<file path="src/rtl/store_queue.sv">
// store_queue: in-order store reservation queue for the Tomasulo core.
// DEPTH entries in a circular FIFO. Each entry snoops the CDB for its pending
// base and data operands. Entries retire to the memory unit in program order
// through a valid/ready handshake. Flush (mispredict) empties the queue.
// Optional feature macro: STQ_LOAD_CHECK_EN builds the load-disambiguation
// comparators behind ld_conflict. When it is undefined, ld_conflict is tied to 0.
module store_queue #(
  parameter int unsigned DEPTH  = 4,
  parameter int unsigned TAG_W  = 8,
  parameter int unsigned DATA_W = 32,
  localparam int unsigned CW    = 1 + TAG_W + DATA_W,
  localparam int unsigned CNT_W = $clog2(DEPTH + 1)
) (
  input  logic              clk,
  input  logic              rst,
  input  logic              flush,
  input  logic [CW-1:0]     cdb,
  input  logic              issue,
  input  logic [TAG_W-1:0]  q_base_in,
  input  logic [DATA_W-1:0] base_in,
  input  logic [DATA_W-1:0] offset_in,
  input  logic [TAG_W-1:0]  q_data_in,
  input  logic [DATA_W-1:0] data_in,
  input  logic [2:0]        mem_u_b_h_w_in,
  output logic              full,
  output logic              empty,
  output logic [CNT_W-1:0]  count,
  output logic              st_valid,
  input  logic              st_ready,
  output logic [DATA_W-1:0] st_addr,
  output logic [DATA_W-1:0] st_data,
  output logic [2:0]        st_mem_u_b_h_w,
  input  logic [DATA_W-1:0] ld_addr,
  output logic              ld_conflict
);

  localparam int unsigned PTR_W = $clog2(DEPTH);

  typedef struct packed {
    logic              busy;
    logic [TAG_W-1:0]  q_base;
    logic [DATA_W-1:0] base;
    logic [DATA_W-1:0] offset;
    logic [TAG_W-1:0]  q_data;
    logic [DATA_W-1:0] data;
    logic [2:0]        ctl;
  } entry_t;

  entry_t            ent_q [DEPTH];
  entry_t            ent_d [DEPTH];
  entry_t            head_ent;
  logic [PTR_W-1:0]  head_q, head_d;
  logic [PTR_W-1:0]  tail_q, tail_d;
  logic [CNT_W-1:0]  cnt_d;

  logic              cdb_valid;
  logic [TAG_W-1:0]  cdb_tag;
  logic [DATA_W-1:0] cdb_data;
  logic              fwd_base, fwd_data;
  logic              do_issue, do_disp;

  // CDB field split
  assign cdb_valid = cdb[CW-1];
  assign cdb_tag   = cdb[CW-2:DATA_W];
  assign cdb_data  = cdb[DATA_W-1:0];

  // Same-cycle forwarding of a CDB result into the entry being issued
  assign fwd_base = cdb_valid && (q_base_in != '0) && (cdb_tag == q_base_in);
  assign fwd_data = cdb_valid && (q_data_in != '0) && (cdb_tag == q_data_in);

  // Head entry drives the dispatch port; st_valid is independent of st_ready
  assign head_ent       = ent_q[head_q];
  assign st_valid       = head_ent.busy && (head_ent.q_base == '0) && (head_ent.q_data == '0);
  assign st_addr        = head_ent.base + head_ent.offset;
  assign st_data        = head_ent.data;
  assign st_mem_u_b_h_w = head_ent.ctl;

  // full is the pre-dispatch occupancy, so an issue into a full queue drops
  // even when the head leaves in the same cycle
  assign do_issue = issue && !full && !flush;
  assign do_disp  = st_valid && st_ready && !flush;

  // Next-state: CDB snoop, issue at tail, dispatch at head, flush override
  always_comb begin
    ent_d  = ent_q;
    head_d = head_q;
    tail_d = tail_q;
    cnt_d  = count;

    for (int unsigned i = 0; i < DEPTH; i++) begin
      if (ent_q[i].busy && cdb_valid) begin
        if ((ent_q[i].q_base != '0) && (ent_q[i].q_base == cdb_tag)) begin
          ent_d[i].base   = cdb_data;
          ent_d[i].q_base = '0;
        end
        if ((ent_q[i].q_data != '0) && (ent_q[i].q_data == cdb_tag)) begin
          ent_d[i].data   = cdb_data;
          ent_d[i].q_data = '0;
        end
      end
    end

    if (do_issue) begin
      ent_d[tail_q].busy   = 1'b1;
      ent_d[tail_q].q_base = fwd_base ? '0 : q_base_in;
      ent_d[tail_q].base   = fwd_base ? cdb_data : base_in;
      ent_d[tail_q].offset = offset_in;
      ent_d[tail_q].q_data = fwd_data ? '0 : q_data_in;
      ent_d[tail_q].data   = fwd_data ? cdb_data : data_in;
      ent_d[tail_q].ctl    = mem_u_b_h_w_in;
      tail_d               = tail_q + PTR_W'(1);
    end

    if (do_disp) begin
      ent_d[head_q].busy = 1'b0;
      head_d             = head_q + PTR_W'(1);
    end

    unique case ({do_issue, do_disp})
      2'b10:   cnt_d = count + CNT_W'(1);
      2'b01:   cnt_d = count - CNT_W'(1);
      default: cnt_d = count;
    endcase

    if (flush) begin
      for (int unsigned i = 0; i < DEPTH; i++) begin
        ent_d[i].busy   = 1'b0;
        ent_d[i].q_base = '0;
        ent_d[i].q_data = '0;
      end
      head_d = '0;
      tail_d = '0;
      cnt_d  = '0;
    end
  end

  // State registers; reset also clears every payload field
  always_ff @(posedge clk) begin
    if (rst) begin
      for (int unsigned i = 0; i < DEPTH; i++) begin
        ent_q[i] <= '0;
      end
      head_q <= '0;
      tail_q <= '0;
      count  <= '0;
      full   <= 1'b0;
      empty  <= 1'b1;
    end else begin
      ent_q  <= ent_d;
      head_q <= head_d;
      tail_q <= tail_d;
      count  <= cnt_d;
      full   <= (cnt_d == CNT_W'(DEPTH));
      empty  <= (cnt_d == '0);
    end
  end

`ifdef STQ_LOAD_CHECK_EN
  logic unused_ld_lo;
  assign unused_ld_lo = ^ld_addr[1:0];

  // A load conflicts with any queued store whose address is unknown or
  // falls in the same word
  always_comb begin
    ld_conflict = 1'b0;
    for (int unsigned i = 0; i < DEPTH; i++) begin
      if (ent_q[i].busy) begin
        if (ent_q[i].q_base != '0) begin
          ld_conflict = 1'b1;
        end else if ((ent_q[i].base + ent_q[i].offset) >> 2 == ld_addr >> 2) begin
          ld_conflict = 1'b1;
        end
      end
    end
  end
`else
  logic unused_ld;
  assign unused_ld   = ^ld_addr;
  assign ld_conflict = 1'b0;
`endif

endmodule

</file>
<file path="config.mk">
export PLATFORM = asap7
export DESIGN_NAME = store_queue
export DESIGN_NICKNAME = d
export VERILOG_FILES = /design/src/rtl/store_queue.sv
export SDC_FILE = /design/constraint.sdc
export NUM_CORES = 1
export LEC_CHECK = 0
export ABC_AREA = 1
export BUFFER_PORTS_ARGS = -buffer_cell BUFx2_ASAP7_75t_R
export CAP_MARGIN = 40
export CORE_MARGIN = 1
export CORE_UTILIZATION = 43
export CORNER = WC
export DETAILED_ROUTE_END_ITERATION = 8
export PLACE_DENSITY = 0.69
export SKIP_LAST_GASP = 1
export SYNTH_ARGS = -nofsm -noshare
export SYNTH_HDL_FRONTEND = slang
export SYNTH_SLANG_ARGS = --single-unit
</file>
<file path="constraint.sdc">
# times in ps, capacitances in fF
create_clock -name clk -period 1005 [get_ports clk]
set_input_delay 201 -clock clk [delete_from_list [all_inputs] [get_ports clk]]
set_output_delay 201 -clock clk [all_outputs]
set_load 10 [all_outputs]
</file>
# Word-level counts from Yosys, hierarchy flattened
# Index checks and enable logic that the tools add are counted.
word_totals:
  input_bits: 193
  regBits: 473
  elab_cells: 148
op_classes:
  n_eq_ne: 13
  n_addsub: 5
  n_bitwise: 2
  reduce_logical: 40
  mux: 51
  magnitude_cmp: 4
op_table:
  columns: ["op", "count"]
  rows:
  - ["$bwmux W464", 8]
  - ["$demux W116 S2", 8]
  - ["$mux W464", 2]
  - ["$mux W40", 16]
  - ["$mux W116", 4]
  - ["$bmux W116 S2", 1]
  - ["$mux W115", 1]
  - ["$mux W107", 1]
  - ["$eq A8 B8 Y1", 10]
  - ["$reduce_bool A8 Y1", 10]
  - ["$mux W75", 1]
  - ["$mux W32", 2]
  - ["$mux W43", 1]
  - ["$mux W35", 1]
  - ["$add A32 B32 Y32", 1]
  - ["$logic_and A1 B1 Y1", 24]
  - ["$logic_not A8 Y1", 2]
  - ["$mux W8", 2]
  - ["$ge A3 B3 Y1 const B", 2]
  - ["$lt A3 B1 Y1 const B", 2]
  - ["$mux W3", 2]
  - ["$not A2 Y3", 2]
  - ["$pmux W3 S2", 1]
  - ["$add A2 B1 Y2 const B", 2]
  - ["8 further kinds", 9]

# Depth between registers and ports, before layout
depth:
  depth_word: 15
  ltp_mapped: 19
  ltp_nobuf: 16

# Least setup slack after synthesis
# Ideal clock, no wire load.
synth_path:
  kind: "reg-to-output"
  start: "register head_q[0]"
  end: "output st_addr[24]"
  arrival_time_ps: 683.4
  setup_slack_ps: 120.6
  t_required_ps: 804.0
  path_stages_with_launch: 20
  path_cell_list: "DFFHQNx1 > BUFx12f > INVx4 > BUFx6f > BUFx4f > NOR2x1 > OAI21x1 > NAND2x1 > NAND2x1 > INVx1 > FAx1 > AOI21x1 > OAI21x1 > INVx1 > NAND2x1 > AOI21x1 > OAI21x1 > NAND2x1 > AOI21x1 > XOR2x1"
synth_between:
  elab_chain_cells: 5
synth_lines:
  columns: ["item", "line_no", "rtl"]
  rows:
  - ["start, declared", "52", "logic [PTR_W-1:0] head_q, head_d;"]
  - ["start signal, assigned", "143", "head_q <= '0;"]
  - ["start signal, assigned", "150", "head_q <= head_d;"]
  - ["$not A2 Y3 (not written as such)", "72", "assign head_ent = ent_q[head_q];"]
  - ["$bmux W116 S2", "72", null]
  - ["$mux W116 (not written as such) (2 in series)", "72", null]
  - ["$add A32 B32 Y32", "74", "assign st_addr = head_ent.base + head_ent.offset;"]
  - ["end, declared", "30", "output logic [DATA_W-1:0] st_addr,"]
# No other way between the ends. The select of a mux whose other input is x is not followed.

# Worst setup path in the final report
layout_path:
  start: "register head_q[1]"
  end: "output st_addr[30]"
# The elaborated chain is that of the path after synthesis.

==> impl_results.md <==
* Avg Cell Area, Syn at 0.118 um^2
* Die area at 1150 um^2
* Post-DRT Antenna Nets at 0
* Final Skew at 20.0 ps
* First-pass GRT wire length at 17700 um
* I/O pin count at 267
* Yosys top cell by area: DFFHQNx1
* Setup CP Type: reg2out
* Register area at 138 um^2
* Port bufs at 233
* Post-synthesis register bit count at 473
* Avg WL per Cell at 2.97 um
* Synth top area cells: DFFHQNx1, OA21x2, NOR2x1
* Die X at 33.9 um
* Critical Path RT at 804 ps
* Maximum clock path buffer count at 3
* DR vias/cell at roughly 8.2
* Die H at 33.9 um
* Starting Density at between 40% and 50%
* Synth top area share at between 30% and 40%
* Worst skew pair latency at between 150 and 200 ps
* M2 Wirelength at 4670 um
* Headroom to the max-slew limit at 10.9%
* Largest net degree at the start of global routing at 90
* Post-DP HPWL at 8370 um
* ANT cells at 0
* Setup crit start kind: register
* Crit share post-route at 101%
* Worst-Margin Slew at 285 ps
* Remaining Overflow, GRT at 0
* H-tree depth at 1
* DP Cell Count at ~4000
* WL M4 at roughly 1600 um
* P_leak at 6840 nW
* Yosys cell types at between 40 and 50
* Layout Cells excl Fill at 4136
* Core ar. at between 1000 and 1500 um^2
* CP endpoint kind: primary output
* Iteration-0 DRC count of the detailed router at 584
* Buf/Inv on CP at 5
* Clock-pin slew on the worst setup and hold paths at 32 ps
* FFs w/ async S/R, synth at 0%
* CP top delay family: buffers and inverters
* CTS Root Cell: BUFx8
* Row cnt at ~120
* Min-Delay Path Class: reg2reg
* Share of cells above drive strength 1 at 35.9%
* Multi-input logic area at 255 um^2
* Max FO, Critical Path at 25
* Setup TNS at -86.7 ps
* Worst-path cell chain: BUFx6f > INVx6 > NOR2x2 > BUFx10 > BUFx2 > NAND2x1 > OA211x2 > XNOR2x2 > NAND2x1 > NOR2x1 > AOI211x1 > OAI21x1 > XOR2x2 > BUFx6f
* Final worst setup slack at -13.1 ps
* CTS tree: done
* GP Congestion at 0.580
* # nets final at approximately 4000
* Failing checks: negative setup slack
* Max Freq at 982 MHz
* Slowest CP cell: DFFHQNx2
* PwrDens at 2090 nW/um^2
* Commonest non-fill, non-tap cell in the layout: OA21x2
* Seq/Total Area, Yosys at 31.6%
* Setup violators final at 12
* Arrival @ worst endpoint at 817 ps
* Sink Count at 473
* Syn. warnings at 1
* Residual DRC at 0
* Post-Syn Nets at approximately 3900
* Num CTS Buffers at 28
* Prevailing post-synth register cell: DFFHQNx1
* Final Util at 46.9%
* Critical path's largest stage delay at 95 ps
* GRT Overall Usage at 12.4%
* Detailed-route via count at 34020
* Vias in the first global route at just under 30000
* VDD IR max at 2.05 mV
* Status: finished, violations left
* Final WL at approximately 12000 um
* Post-Synthesis Cell Area at ~440 um^2
* Crit path time final at ~1000 ps
* Setup repair after global routing missed its margin: true
* Fin. Hold Viols at 0
* Max-cap violation count at 0
* Area Growth Syn to Fin at 7.95%
* Wire length on M3 at 5620 um
* Final slew viol count at 0
* Fill count at 5199
* Most frequent cells in the layout: OA21x2, INVx1, DFFHQNx1
* DP Worst Slack at 44.1 ps
* Pre-antenna DRT Iters at 4
* Mapped Cells at 3699
* Tot Pwr at ~0.99 mW
## final timing paths
kind / start / end / slack [ps] / cells after the start
max: head_q[1]$_SDFFE_PP0P_ / st_addr[30] / -13 / 14
min: ent_q[279]$_SDFF_PP0_ / ent_q[279]$_SDFF_PP0_ / 79 / 1
max reg2reg: head_q[0]$_SDFFE_PP0P_ / full$_SDFF_PP0_ / 250 / 17
min reg2reg: ent_q[279]$_SDFF_PP0_ / ent_q[279]$_SDFF_PP0_ / 79 / 1
## worst reg2reg max path, delay by kind of cell, from the launching register on
family                     cells  stage delay (ps)
buffers and inverters          5              168
AOI/OAI and AO/OA              3              125
and+or+nand+nor                8              251
adders and majority gates      1               75
DFF                            1              110
## logic make-up after synthesis
kind of cell    Yosys count  synth area share (%)
flops                   473                  31.6
simple gates            970                  20.0
compound gates         1370                  34.6
xor+xnor                 92                  3.40
buf+inv                 786                  10.1
other cells               1                0.0100
fa+ha+maj                 7                 0.244
## per-stage QoR
stage,hold WS [ps],instance area (um^2)
5_1_grt,81.9,471
3_3_place_gp,78.7,448
3_5_place_dp,79.7,448
6_report,78.9,471
4_1_cts,79.8,469
2_1_floorplan,77.1,436
## synthesized netlist by cell type (2+ instances only)
cell / instances
NOR3x1: 4
OR5x1: 7
BUFx12f: 2
OR3x1: 116
OA211x2: 10
AO22x1: 149
BUFx6f: 10
OR2x2: 8
BUFx4f: 4
NOR2x2: 9
BUFx3: 21
AO32x1: 14
AO21x1: 219
XNOR2x1: 3
INVx1: 505
AND5x1: 6
NAND2x1: 202
OA22x2: 7
OAI21x1: 113
MAJx2: 5
NAND2x2: 6
XOR2x1: 2
AOI21x1: 126
BUFx2: 235
AOI221x1: 4
NAND3x1: 6
OA21x2: 605
OR4x1: 7
AND2x2: 181
XOR2x2: 36
FAx1: 2
XNOR2x2: 51
AOI22x1: 48
AND3x1: 87
NOR2x1: 312
OAI22x1: 34
AOI211x1: 2
DFFHQNx1: 473
INVx2: 7
AND4x1: 17
AO221x1: 39
## state kept, by name, summed over array words and instances, names as in the netlist
register,count
ent_q,464
count,3
head_q,2
tail_q,2
empty,1
full,1
## metal layers
metal | track usage, % | share of wire (%) | vias to the layer above
M1 | - | - | 12605
M2 | 30.6 | 38 | 18786
M3 | 23.9 | 46 | 2391
M4 | 3.79 | 13 | 236
M5 | 2.12 | 2.7 | 2
M6 | 0 | 0 | 0
M7 | 0 | 0 | -
## cell type report
cell class	instances	area share, %
Clock buffer	41	2.57
Inverter	514	4.90
Tie cell	1	0.00929
Timing Repair Buffer	365	6.85
Tap cell	293	1.81
Clock inverter	10	0.350
Sequential cell	473	29.3
Multi-Input combinational cell	2439	54.2
## where the power goes
part / switching [mW] / internal, mW
logic: 0.0938 / 0.0587
registers: 0.00345 / 0.448
clock network: 0.169 / 0.207
## what timing repair did
action / in CTS / in global routing
hold buffers: 0 / 0
endpoints found under the setup margin: 24 / 20
pin swaps: 33 / 35
resized for setup: 106 / 25
setup buffers: 37 / 13
cloned: 2 / 0
Note: power is estimated with default switching activity, not from simulation.
